File: src/rtl/counter_pkg.sv
// Shared types and helpers for the modulo up/down counter.
// Mode and FSM encodings plus the terminal-value helper.
package counter_pkg;

  typedef enum logic [1:0] {
    MODE_WRAP    = 2'd0,
    MODE_SAT     = 2'd1,
    MODE_ONESHOT = 2'd2,
    MODE_RSVD    = 2'd3
  } mode_e;

  typedef enum logic {
    ST_RUN  = 1'b0,
    ST_DONE = 1'b1
  } state_e;

  function automatic int term_val(
    input logic up,
    input int   m
  );
    return up ? m - 1 : 0;
  endfunction

endpackage

File: src/rtl/counter_next_val.sv
// Combinational next-count for the modulo up/down counter.
// Flags the terminal step and whether the mode holds there.
module counter_next_val
  import counter_pkg::*;
#(
  parameter int WIDTH = 8,
  parameter int MOD   = 2 ** WIDTH
) (
  input  logic [WIDTH-1:0] count_i,
  input  logic             up_dn_i,
  input  logic [1:0]       mode_i,
  output logic [WIDTH-1:0] next_o,
  output logic             at_term_o,
  output logic             hold_o
);

  localparam logic [WIDTH:0] MAX_W = (WIDTH+1)'(MOD - 1);

  mode_e          md;
  logic [WIDTH:0] cnt_w;
  logic [WIDTH:0] term_w;
  logic [WIDTH:0] step_w;

  assign md     = mode_e'(mode_i);
  assign cnt_w  = {1'b0, count_i};
  assign term_w = (WIDTH+1)'(term_val(up_dn_i, MOD));

  assign at_term_o = (cnt_w == term_w);
  assign hold_o    = at_term_o &&
                     (md == MODE_SAT || md == MODE_ONESHOT);

  always_comb begin
    step_w = cnt_w;
    if (at_term_o) begin
      step_w = up_dn_i ? '0 : MAX_W;
    end else if (up_dn_i) begin
      step_w = cnt_w + 1'b1;
    end else begin
      step_w = cnt_w - 1'b1;
    end
  end

  // clamp keeps the result inside 0..MOD-1 even on bad input
  always_comb begin
    next_o = step_w[WIDTH-1:0];
    if (hold_o) begin
      next_o = count_i;
    end else if (step_w > MAX_W) begin
      next_o = MAX_W[WIDTH-1:0];
    end
  end

endmodule

File: src/rtl/mod_updown_counter.sv
// Modulo up/down counter with load, clear and end-of-count modes.
// Registers, one-shot FSM and the reset>clear>load>en priority mux.
module mod_updown_counter
  import counter_pkg::*;
#(
  parameter int WIDTH   = 8,
  parameter int MOD     = 2 ** WIDTH,
  parameter int RST_VAL = 0
) (
  input  logic             clk,
  input  logic             reset,
  input  logic             en,
  input  logic             up_dn,
  input  logic [1:0]       mode,
  input  logic             clear,
  input  logic             load,
  input  logic [WIDTH-1:0] load_val,
  output logic [WIDTH-1:0] count_out,
  output logic             tc,
  output logic             wrap,
  output logic             load_err,
  output logic             done
);

  if (MOD < 2 || MOD > 2 ** WIDTH ||
      RST_VAL < 0 || RST_VAL >= MOD) begin : g_bad_param
    $error("mod_updown_counter: illegal MOD/RST_VAL");
  end

  localparam logic [WIDTH-1:0] RST_C = WIDTH'(RST_VAL);
  localparam logic [WIDTH-1:0] MAX_C = WIDTH'(MOD - 1);
  localparam logic [WIDTH:0]   MOD_W = (WIDTH+1)'(MOD);

  logic [WIDTH-1:0] cnt_q, cnt_d;
  state_e           st_q, st_d;
  logic             wrap_q, wrap_d;
  logic             lerr_q, lerr_d;
  logic             blk_q, blk_d;

  logic [WIDTH-1:0] nxt;
  logic             at_term;
  logic             hold;
  mode_e            md;

  assign md = mode_e'(mode);

  counter_next_val #(
    .WIDTH (WIDTH),
    .MOD   (MOD)
  ) u_next (
    .count_i   (cnt_q),
    .up_dn_i   (up_dn),
    .mode_i    (mode),
    .next_o    (nxt),
    .at_term_o (at_term),
    .hold_o    (hold)
  );

  always_comb begin
    cnt_d  = cnt_q;
    st_d   = st_q;
    wrap_d = 1'b0;
    lerr_d = 1'b0;
    blk_d  = blk_q;
    if (clear) begin
      cnt_d = RST_C;
      st_d  = ST_RUN;
      blk_d = 1'b0;
    end else if (load) begin
      if ({1'b0, load_val} >= MOD_W) begin
        cnt_d  = MAX_C;
        lerr_d = 1'b1;
      end else begin
        cnt_d = load_val;
      end
      st_d  = ST_RUN;
      blk_d = 1'b0;
    end else if (en && st_q == ST_RUN) begin
      cnt_d = nxt;
      blk_d = 1'b0;
      if (at_term) begin
        // blk_q remembers a saturated hold so wrap fires only once
        unique case (md)
          MODE_SAT: begin
            wrap_d = !blk_q;
            blk_d  = 1'b1;
          end
          MODE_ONESHOT: begin
            wrap_d = 1'b1;
            st_d   = ST_DONE;
          end
          default: wrap_d = 1'b1;
        endcase
      end
    end
  end

  always_ff @(posedge clk) begin
    if (reset) begin
      cnt_q  <= RST_C;
      st_q   <= ST_RUN;
      wrap_q <= 1'b0;
      lerr_q <= 1'b0;
      blk_q  <= 1'b0;
    end else begin
      cnt_q  <= cnt_d;
      st_q   <= st_d;
      wrap_q <= wrap_d;
      lerr_q <= lerr_d;
      blk_q  <= blk_d;
    end
  end

  assign count_out = cnt_q;
  assign tc        = (cnt_q == WIDTH'(term_val(up_dn, MOD)));
  assign wrap      = wrap_q;
  assign load_err  = lerr_q;
  assign done      = (st_q == ST_DONE);

  logic unused_hold;
  assign unused_hold = hold;

endmodule

File: config.mk
export PLATFORM = ihp-sg13g2
export DESIGN_NAME = mod_updown_counter
export DESIGN_NICKNAME = d
export VERILOG_FILES = /design/src/rtl/counter_pkg.sv /design/src/rtl/counter_next_val.sv /design/src/rtl/mod_updown_counter.sv
export SDC_FILE = /design/constraint.sdc
export NUM_CORES = 1
export LEC_CHECK = 0
export BUFFER_PORTS_ARGS = -buffer_cell sg13g2_buf_2
export CAP_MARGIN = 20
export CORE_AREA = 18 18 81 84
export CTS_BUF_LIST = sg13g2_buf_8
export DETAILED_ROUTE_END_ITERATION = 10
export DIE_AREA = 0 0 99 102
export GPL_TIMING_DRIVEN = 0
export PLACE_DENSITY = 0.68
export RECOVER_POWER = 50
export SLEW_MARGIN = 10
export SYNTH_ARGS = -nofsm -noshare
export SYNTH_HDL_FRONTEND = slang
export SYNTH_HIERARCHICAL = 1
export SYNTH_SLANG_ARGS = --single-unit
export TNS_END_PERCENT = 50
File: constraint.sdc
create_clock -name clk -period 3.17 [get_ports clk]
set_clock_uncertainty 0.1 [all_clocks]
set_input_delay 0.4755 -clock clk [delete_from_list [all_inputs] [get_ports clk]]
set_output_delay 0.4755 -clock clk [all_outputs]
set_load 0.01 [all_outputs]
==> out/results.ini, run 1 <==
[setup_path]
cp_max_fo=8
r2r_cells=9
path_class=primary input to register
cp-end-kind=register
worstReg2RegStart=count_out[0]
critPathArrivalTime_ns=1.98
start_kind=primary input
slowest_stage=nor3_1
max_stage_delay_ns=0.31
r2r_end=count_out[7]
required_ns=3.07
worst-r2r-setup-slack_ns=1.29
crit_path_cell_trace=buf_2, buf_1, nor3_1, a22oi_1, nor3_2, nand2_2, o21ai_1, inv_1, mux2_2, a21oi_1

[timing]
slew_headroom_pct=87.09
fmax_ghz=0.4805
maxSlewViolCount=0
fin_crit_sh_pct=65.65
worstMarginPinSlew_ns=0.3236
period_needed_ns=2.081
rsz0062_at_grt=false
hold_viol=0
finalSetupTns_ns=0
setup_viol=0
drv_fanout=0

[global_routing]
grt_max_degree=9
track_usage_pct=5.684
antenna_found_initial=0
grt_pass1_vias=1071
grt.overflow.total=0
grt_pass1_wl_um=6379

[min_path]
min_to=wrap
hold-path-cell-count=1
min_from=blk_q
hold_class=register to register

[routing]
postRouteAntennaNets=0
wl_metal4_um=104
metal3_length_um=1677
wire_per_inst_um=21.15
firstDrtPassIters=4
via_per_inst=5.735
drt_iter0_markers=122
vias=1038
totalWireLength_um=3829
drcViolationCount=0
wl_metal2_um=2048

[pwr]
peakVddDrop_uv=2368
total_leakage_power_uw=0.1218
total_power_uw=382.9
p_per_area_mw_per_mm2=174.6

[cts]
clk_path_buf_depth=2
root_buffer=buf_8
cts_sinks=11
path_clk_slew_ns=0.03
cts_max_level=1
cts_tree=done
cts_buffers=3
cts_hold_buf=0
cts_setup_buffers=0
clk_latency_ns=0.12
cts_resized=0

[synth]
synth-compound-area-share_pct=17.62
syn-instance-count=128
synth_area_mm2=0.001740
netlist_top_cells_count=inv_1 (20), o21ai_1 (17), a21oi_1 (12)
synth-simple-area-share_pct=22.63
synth_most_common_cell=inv_1
yosysTopAreaCellShare_pct=30.97
yosysTopAreaCell=dfrbpq_1
synth_ff_type=dfrbpq_1
ys_ff_latch=11
netlist-cell-type-count=30
ys_top_cells_by_area=dfrbpq_1 (31%), mux2_2 (11%), o21ai_1 (8.9%)
synth.avg_cell_area_um2=13.59
synth-xor-area-share_pct=7.508
synth_comb_area_leader=simple AND/OR/NAND/NOR gates
yosysSeqAreaShare_pct=30.97
synth_mux_area_share_pct=11.47
synth-warning-count=4

[die]
die-area_mm2=0.01010
die_height_um=102
core_mm2=0.004010
start_util_pct=43.39
io_pins=28
die_w_um=99
rows=17
tap_cells=0

[final_layout]
fin_nets=198
drive_above_1_share_pct=20.44
diodes=0
area_delta_synth_final_pct=26.07
fillCellCount=246

[placement]
dp_hpwl_um=3200
place_congestion=0.4892
port_buffers=26

[run]
max-cap-violations=0

[run_status]
status=finished, final reports clean

state kept, by name, indices dropped and copies added (netlist names):
name / flops
count_out: 8
blk_q: 1
done: 1
wrap: 1
cell families after synthesis:
kind of cell | after synthesis
and+or+nand+nor | 39
AOI/OAI and AO/OA | 33
xor gates and xnor gates | 9
muxes | 10
DFF | 11
other | 2
buffers and inverters | 24
stage by stage:
stage          instance area (um^2)  utilization, %  hold WS, ns  instances  worst slack (ns)
2_1_floorplan                  1813               -       0.1478        138             1.581
3_3_place_gp                   2048           51.09       0.1633        164             1.277
3_5_place_dp                   2143           53.44       0.1687        177             1.130
4_1_cts                        2219           55.34       0.1761        181             1.251
5_1_grt                        2194           54.71       0.2052        181            0.9579
6_report                       2194           54.71       0.1738        181             1.089
cell type report:
class	instances	area (um^2)	area share, %
Tie cell	12	87.09	3.970
Buffer	3	39.92	1.820
Clock inverter	1	5.443	0.2481
Sequential cell	11	538.9	24.57
Inverter	21	116.1	5.294
Multi-Input combinational cell	91	1023	46.65
Timing Repair Buffer	39	312.1	14.23
Clock buffer	3	70.76	3.226
how the worst max path moves through the flow:
stage                   endpoint  start  depth (start not counted)  slack [ns]
floorplan           count_out[0]  up_dn                          8        1.58
global placement    count_out[7]  up_dn                          9        1.28
detailed placement  count_out[7]  up_dn                         10        1.13
CTS                 count_out[7]  up_dn                         10        1.25
global route        count_out[7]  up_dn                         10        0.96
finish              count_out[7]  up_dn                         10        1.09
critical path, delay by kind of cell:
kind,cells,cell delay (ns)
compound gates,3,0.35
simple gates,3,0.78
mux,1,0.13
buf+inv,3,0.26
routing by layer:
metal / global-route usage, % / part of all wire, % / vias up
Metal5: 0 / 0 / -
Metal2: 15.28 / 53 / 464
Metal4: 0 / 2.7 / 0
Metal1: - / - / 544
Metal3: 8.175 / 44 / 30
power breakdown:
group	internal, uW	switching [uW]
clock network	70.6	34.1
registers	194	2.85
logic	38.6	42.2
placed cells by master (no fill, tap or decap), drive strengths merged, types with 6 or more instances in the layout:
| cell | count |
|---|---|
| nor2 | 7 |
| nor3 | 6 |
| xnor2 | 6 |
| tiehi | 11 |
| o21ai | 17 |
| buf | 45 |
| inv | 22 |
| dfrbpq | 11 |
| a21oi | 12 |
| mux2 | 10 |
(Power assumes the default switching activity.)
==> run 2, diff against run 1 <==
PLACE_DENSITY = 0.71   (was 0.68)
clock period = 1.8 ns   (was 3.17 ns; I/O delays follow)
==> run 2 against run 1 <==
Net effect:
- setup slack got worse by 0.95 ns
- clock-buffer cell count stayed put
- flip-flop and latch count stayed put
- routed wire length increased by 2.5%
- global-route usage is 0.17 points higher
- combinational power increased by 78%
- sequential share of layout area fell by 0.24 points
- hold slack better by 0.014 ns
- clock power up 76%
==> out/results.ini, run 2 (synthesis results as in run 1) <==
[routing]
postRouteAntennaNets=0  ; unchanged
vias=1022  ; was 1,038
via_per_inst=5.585  ; was 5.735
wire_per_inst_um=21.44  ; was 21.15 um
totalWireLength_um=3924  ; was 3829 um
firstDrtPassIters=4  ; unchanged
drcViolationCount=0  ; unchanged
drt_iter0_markers=104  ; was 122

[final_layout]
final_cell_mix=buf_1 (26), inv_1 (21), o21ai_1 (17), buf_2 (17), a21oi_1 (12)  ; was buf_1 (24), inv_1 (21), o21ai_1 (17), buf_2 (17), a21oi_1 (12)
area_delta_synth_final_pct=27.32  ; was 26.07%
finish.utilization_pct=55.25  ; was 54.71%
drive_above_1_share_pct=20.77  ; was 20.44%
diodes=0  ; unchanged
final_common_cell=buf_1  ; unchanged
largest_reg_flops=8  ; unchanged
fin_nets=200  ; was 198
final_cells=183  ; was 181

[global_routing]
track_usage_pct=5.851  ; was 5.684%
antenna_found_initial=0  ; unchanged
grt.overflow.total=0  ; unchanged
grt_max_degree=9  ; unchanged
grt_pass1_vias=1052  ; was 1,071
grt_pass1_wl_um=6595  ; was 6379 um

[die]
die_height_um=102  ; unchanged
tap_cells=0  ; unchanged
core_mm2=0.004010  ; unchanged
start_util_pct=43.39  ; unchanged
die-area_mm2=0.01010  ; unchanged
rows=17  ; unchanged
io_pins=28  ; unchanged
die_w_um=99  ; unchanged

[run_status]
status=finished, final reports clean  ; unchanged

[cts]
clk_latency_ns=0.12  ; about the same
clk_path_buf_depth=2  ; unchanged
cts_resized=0  ; unchanged
cts_tree=done  ; unchanged
cts_max_level=1  ; unchanged
cts_setup_buffers=0  ; unchanged
cts_buffers=3  ; unchanged
root_buffer=buf_8  ; unchanged
cts_hold_buf=0  ; unchanged
cts_sinks=11  ; unchanged
path_clk_slew_ns=0.03  ; about the same

[placement]
port_buffers=26  ; unchanged
place_congestion=0.4902  ; was 0.4892
place_inst=177  ; unchanged
dp_hpwl_um=3335  ; was 3200 um

[run]
max-cap-violations=0  ; unchanged

[timing]
hold-worst-slack_ns=0.1875  ; was 0.1738 ns
drv_fanout=0  ; unchanged
period_needed_ns=1.658
slew_headroom_pct=88.87  ; was 87.09%
hold_viol=0  ; unchanged
fmax_ghz=0.6032
fin_crit_sh_pct=92.10
maxSlewViolCount=0  ; unchanged
setup_viol=0  ; unchanged
worstMarginPinSlew_ns=0.2790  ; was 0.3236 ns
rsz0062_at_grt=false  ; unchanged

[pwr]
peakVddDrop_uv=4254  ; was 2368 uV
total_leakage_power_uw=0.1182  ; was 0.1218 uW
p_per_area_mw_per_mm2=305.4  ; was 174.6 mW/mm^2

[setup_path]
cp-end-kind=register  ; unchanged
cp_max_fo=8  ; unchanged
critPathArrivalTime_ns=1.56  ; was 1.98 ns
required_ns=1.70  ; was 3.07 ns
path_class=register to register  ; was primary input to register
start_kind=register  ; was primary input

[min_path]
hold_class=register to register  ; unchanged

==> run 2: cell count changes in the layout (fill, tap and decap cells not counted) <==
| cell | previous run | this run |
|---|---|---|
| buf_1 | 24 | 26 |
| nor3_1 | 5 | 4 |
| nor3_2 | 1 | 2 |
==> run 2: area by class of cell <==
| type | instances | area, um^2 |
|---|---|---|
| fillers | 255 | 1794 |
| multi-input cells | 91 | 1031 |
| flip-flops and latches | 11 | 538.9 |
| repair buffers | 41 | 326.6 |
| inverters | 21 | 116.1 |
| tie cells | 12 | 87.09 |
| clock buffers | 3 | 70.76 |
| plain buffers | 3 | 39.92 |
| clock inverters | 1 | 5.443 |
==> run 2: power by group <==
part           switching (uW)  internal, uW
Clock                    60.5           124
Combinational            75.4          68.8
Sequential               5.23           342
==> run 2: critical path: stages, from the launching register on <==
cell      delay, ns
dfrbpq_1       0.21
buf_1          0.19
and3_2         0.22
a22oi_1        0.13
nor3_2         0.18
buf_1          0.13
mux2_2         0.18
inv_1          0.03
mux2_2         0.10
a21oi_1        0.06
==> run 2: per-stage QoR <==
stage	total power (uW)	cell area [um^2]	worst slack (ns)	setup TNS [ns]
after floorplan	446.2	1813	0.3475	0
after global placement	482.6	2048	0.1429	0
after detailed placement	493.8	2143	-0.02176	-0.09570
after CTS	679.9	2219	0.06193	0
after global routing	707.5	2215	0.01219	0
final	676.6	2215	0.1422	0
==> run 2: layer usage <==
layer	share of wire [%]	up-vias	wire (um)	track usage, %
Metal4	4.8	0	190	0.6112
Metal5	0	-	0	0
Metal1	-	549	-	-
Metal2	55	443	2140	15.14
Metal3	41	30	1593	8.398
==> run 2: final timing paths <==
kind	from	endpoint	slack, ns	cells past startpoint
min	blk_q	wrap	0.19	1
max	count_out[0]	count_out[1]	0.14	9
min reg2reg	blk_q	wrap	0.19	1
max reg2reg	count_out[0]	count_out[1]	0.14	9
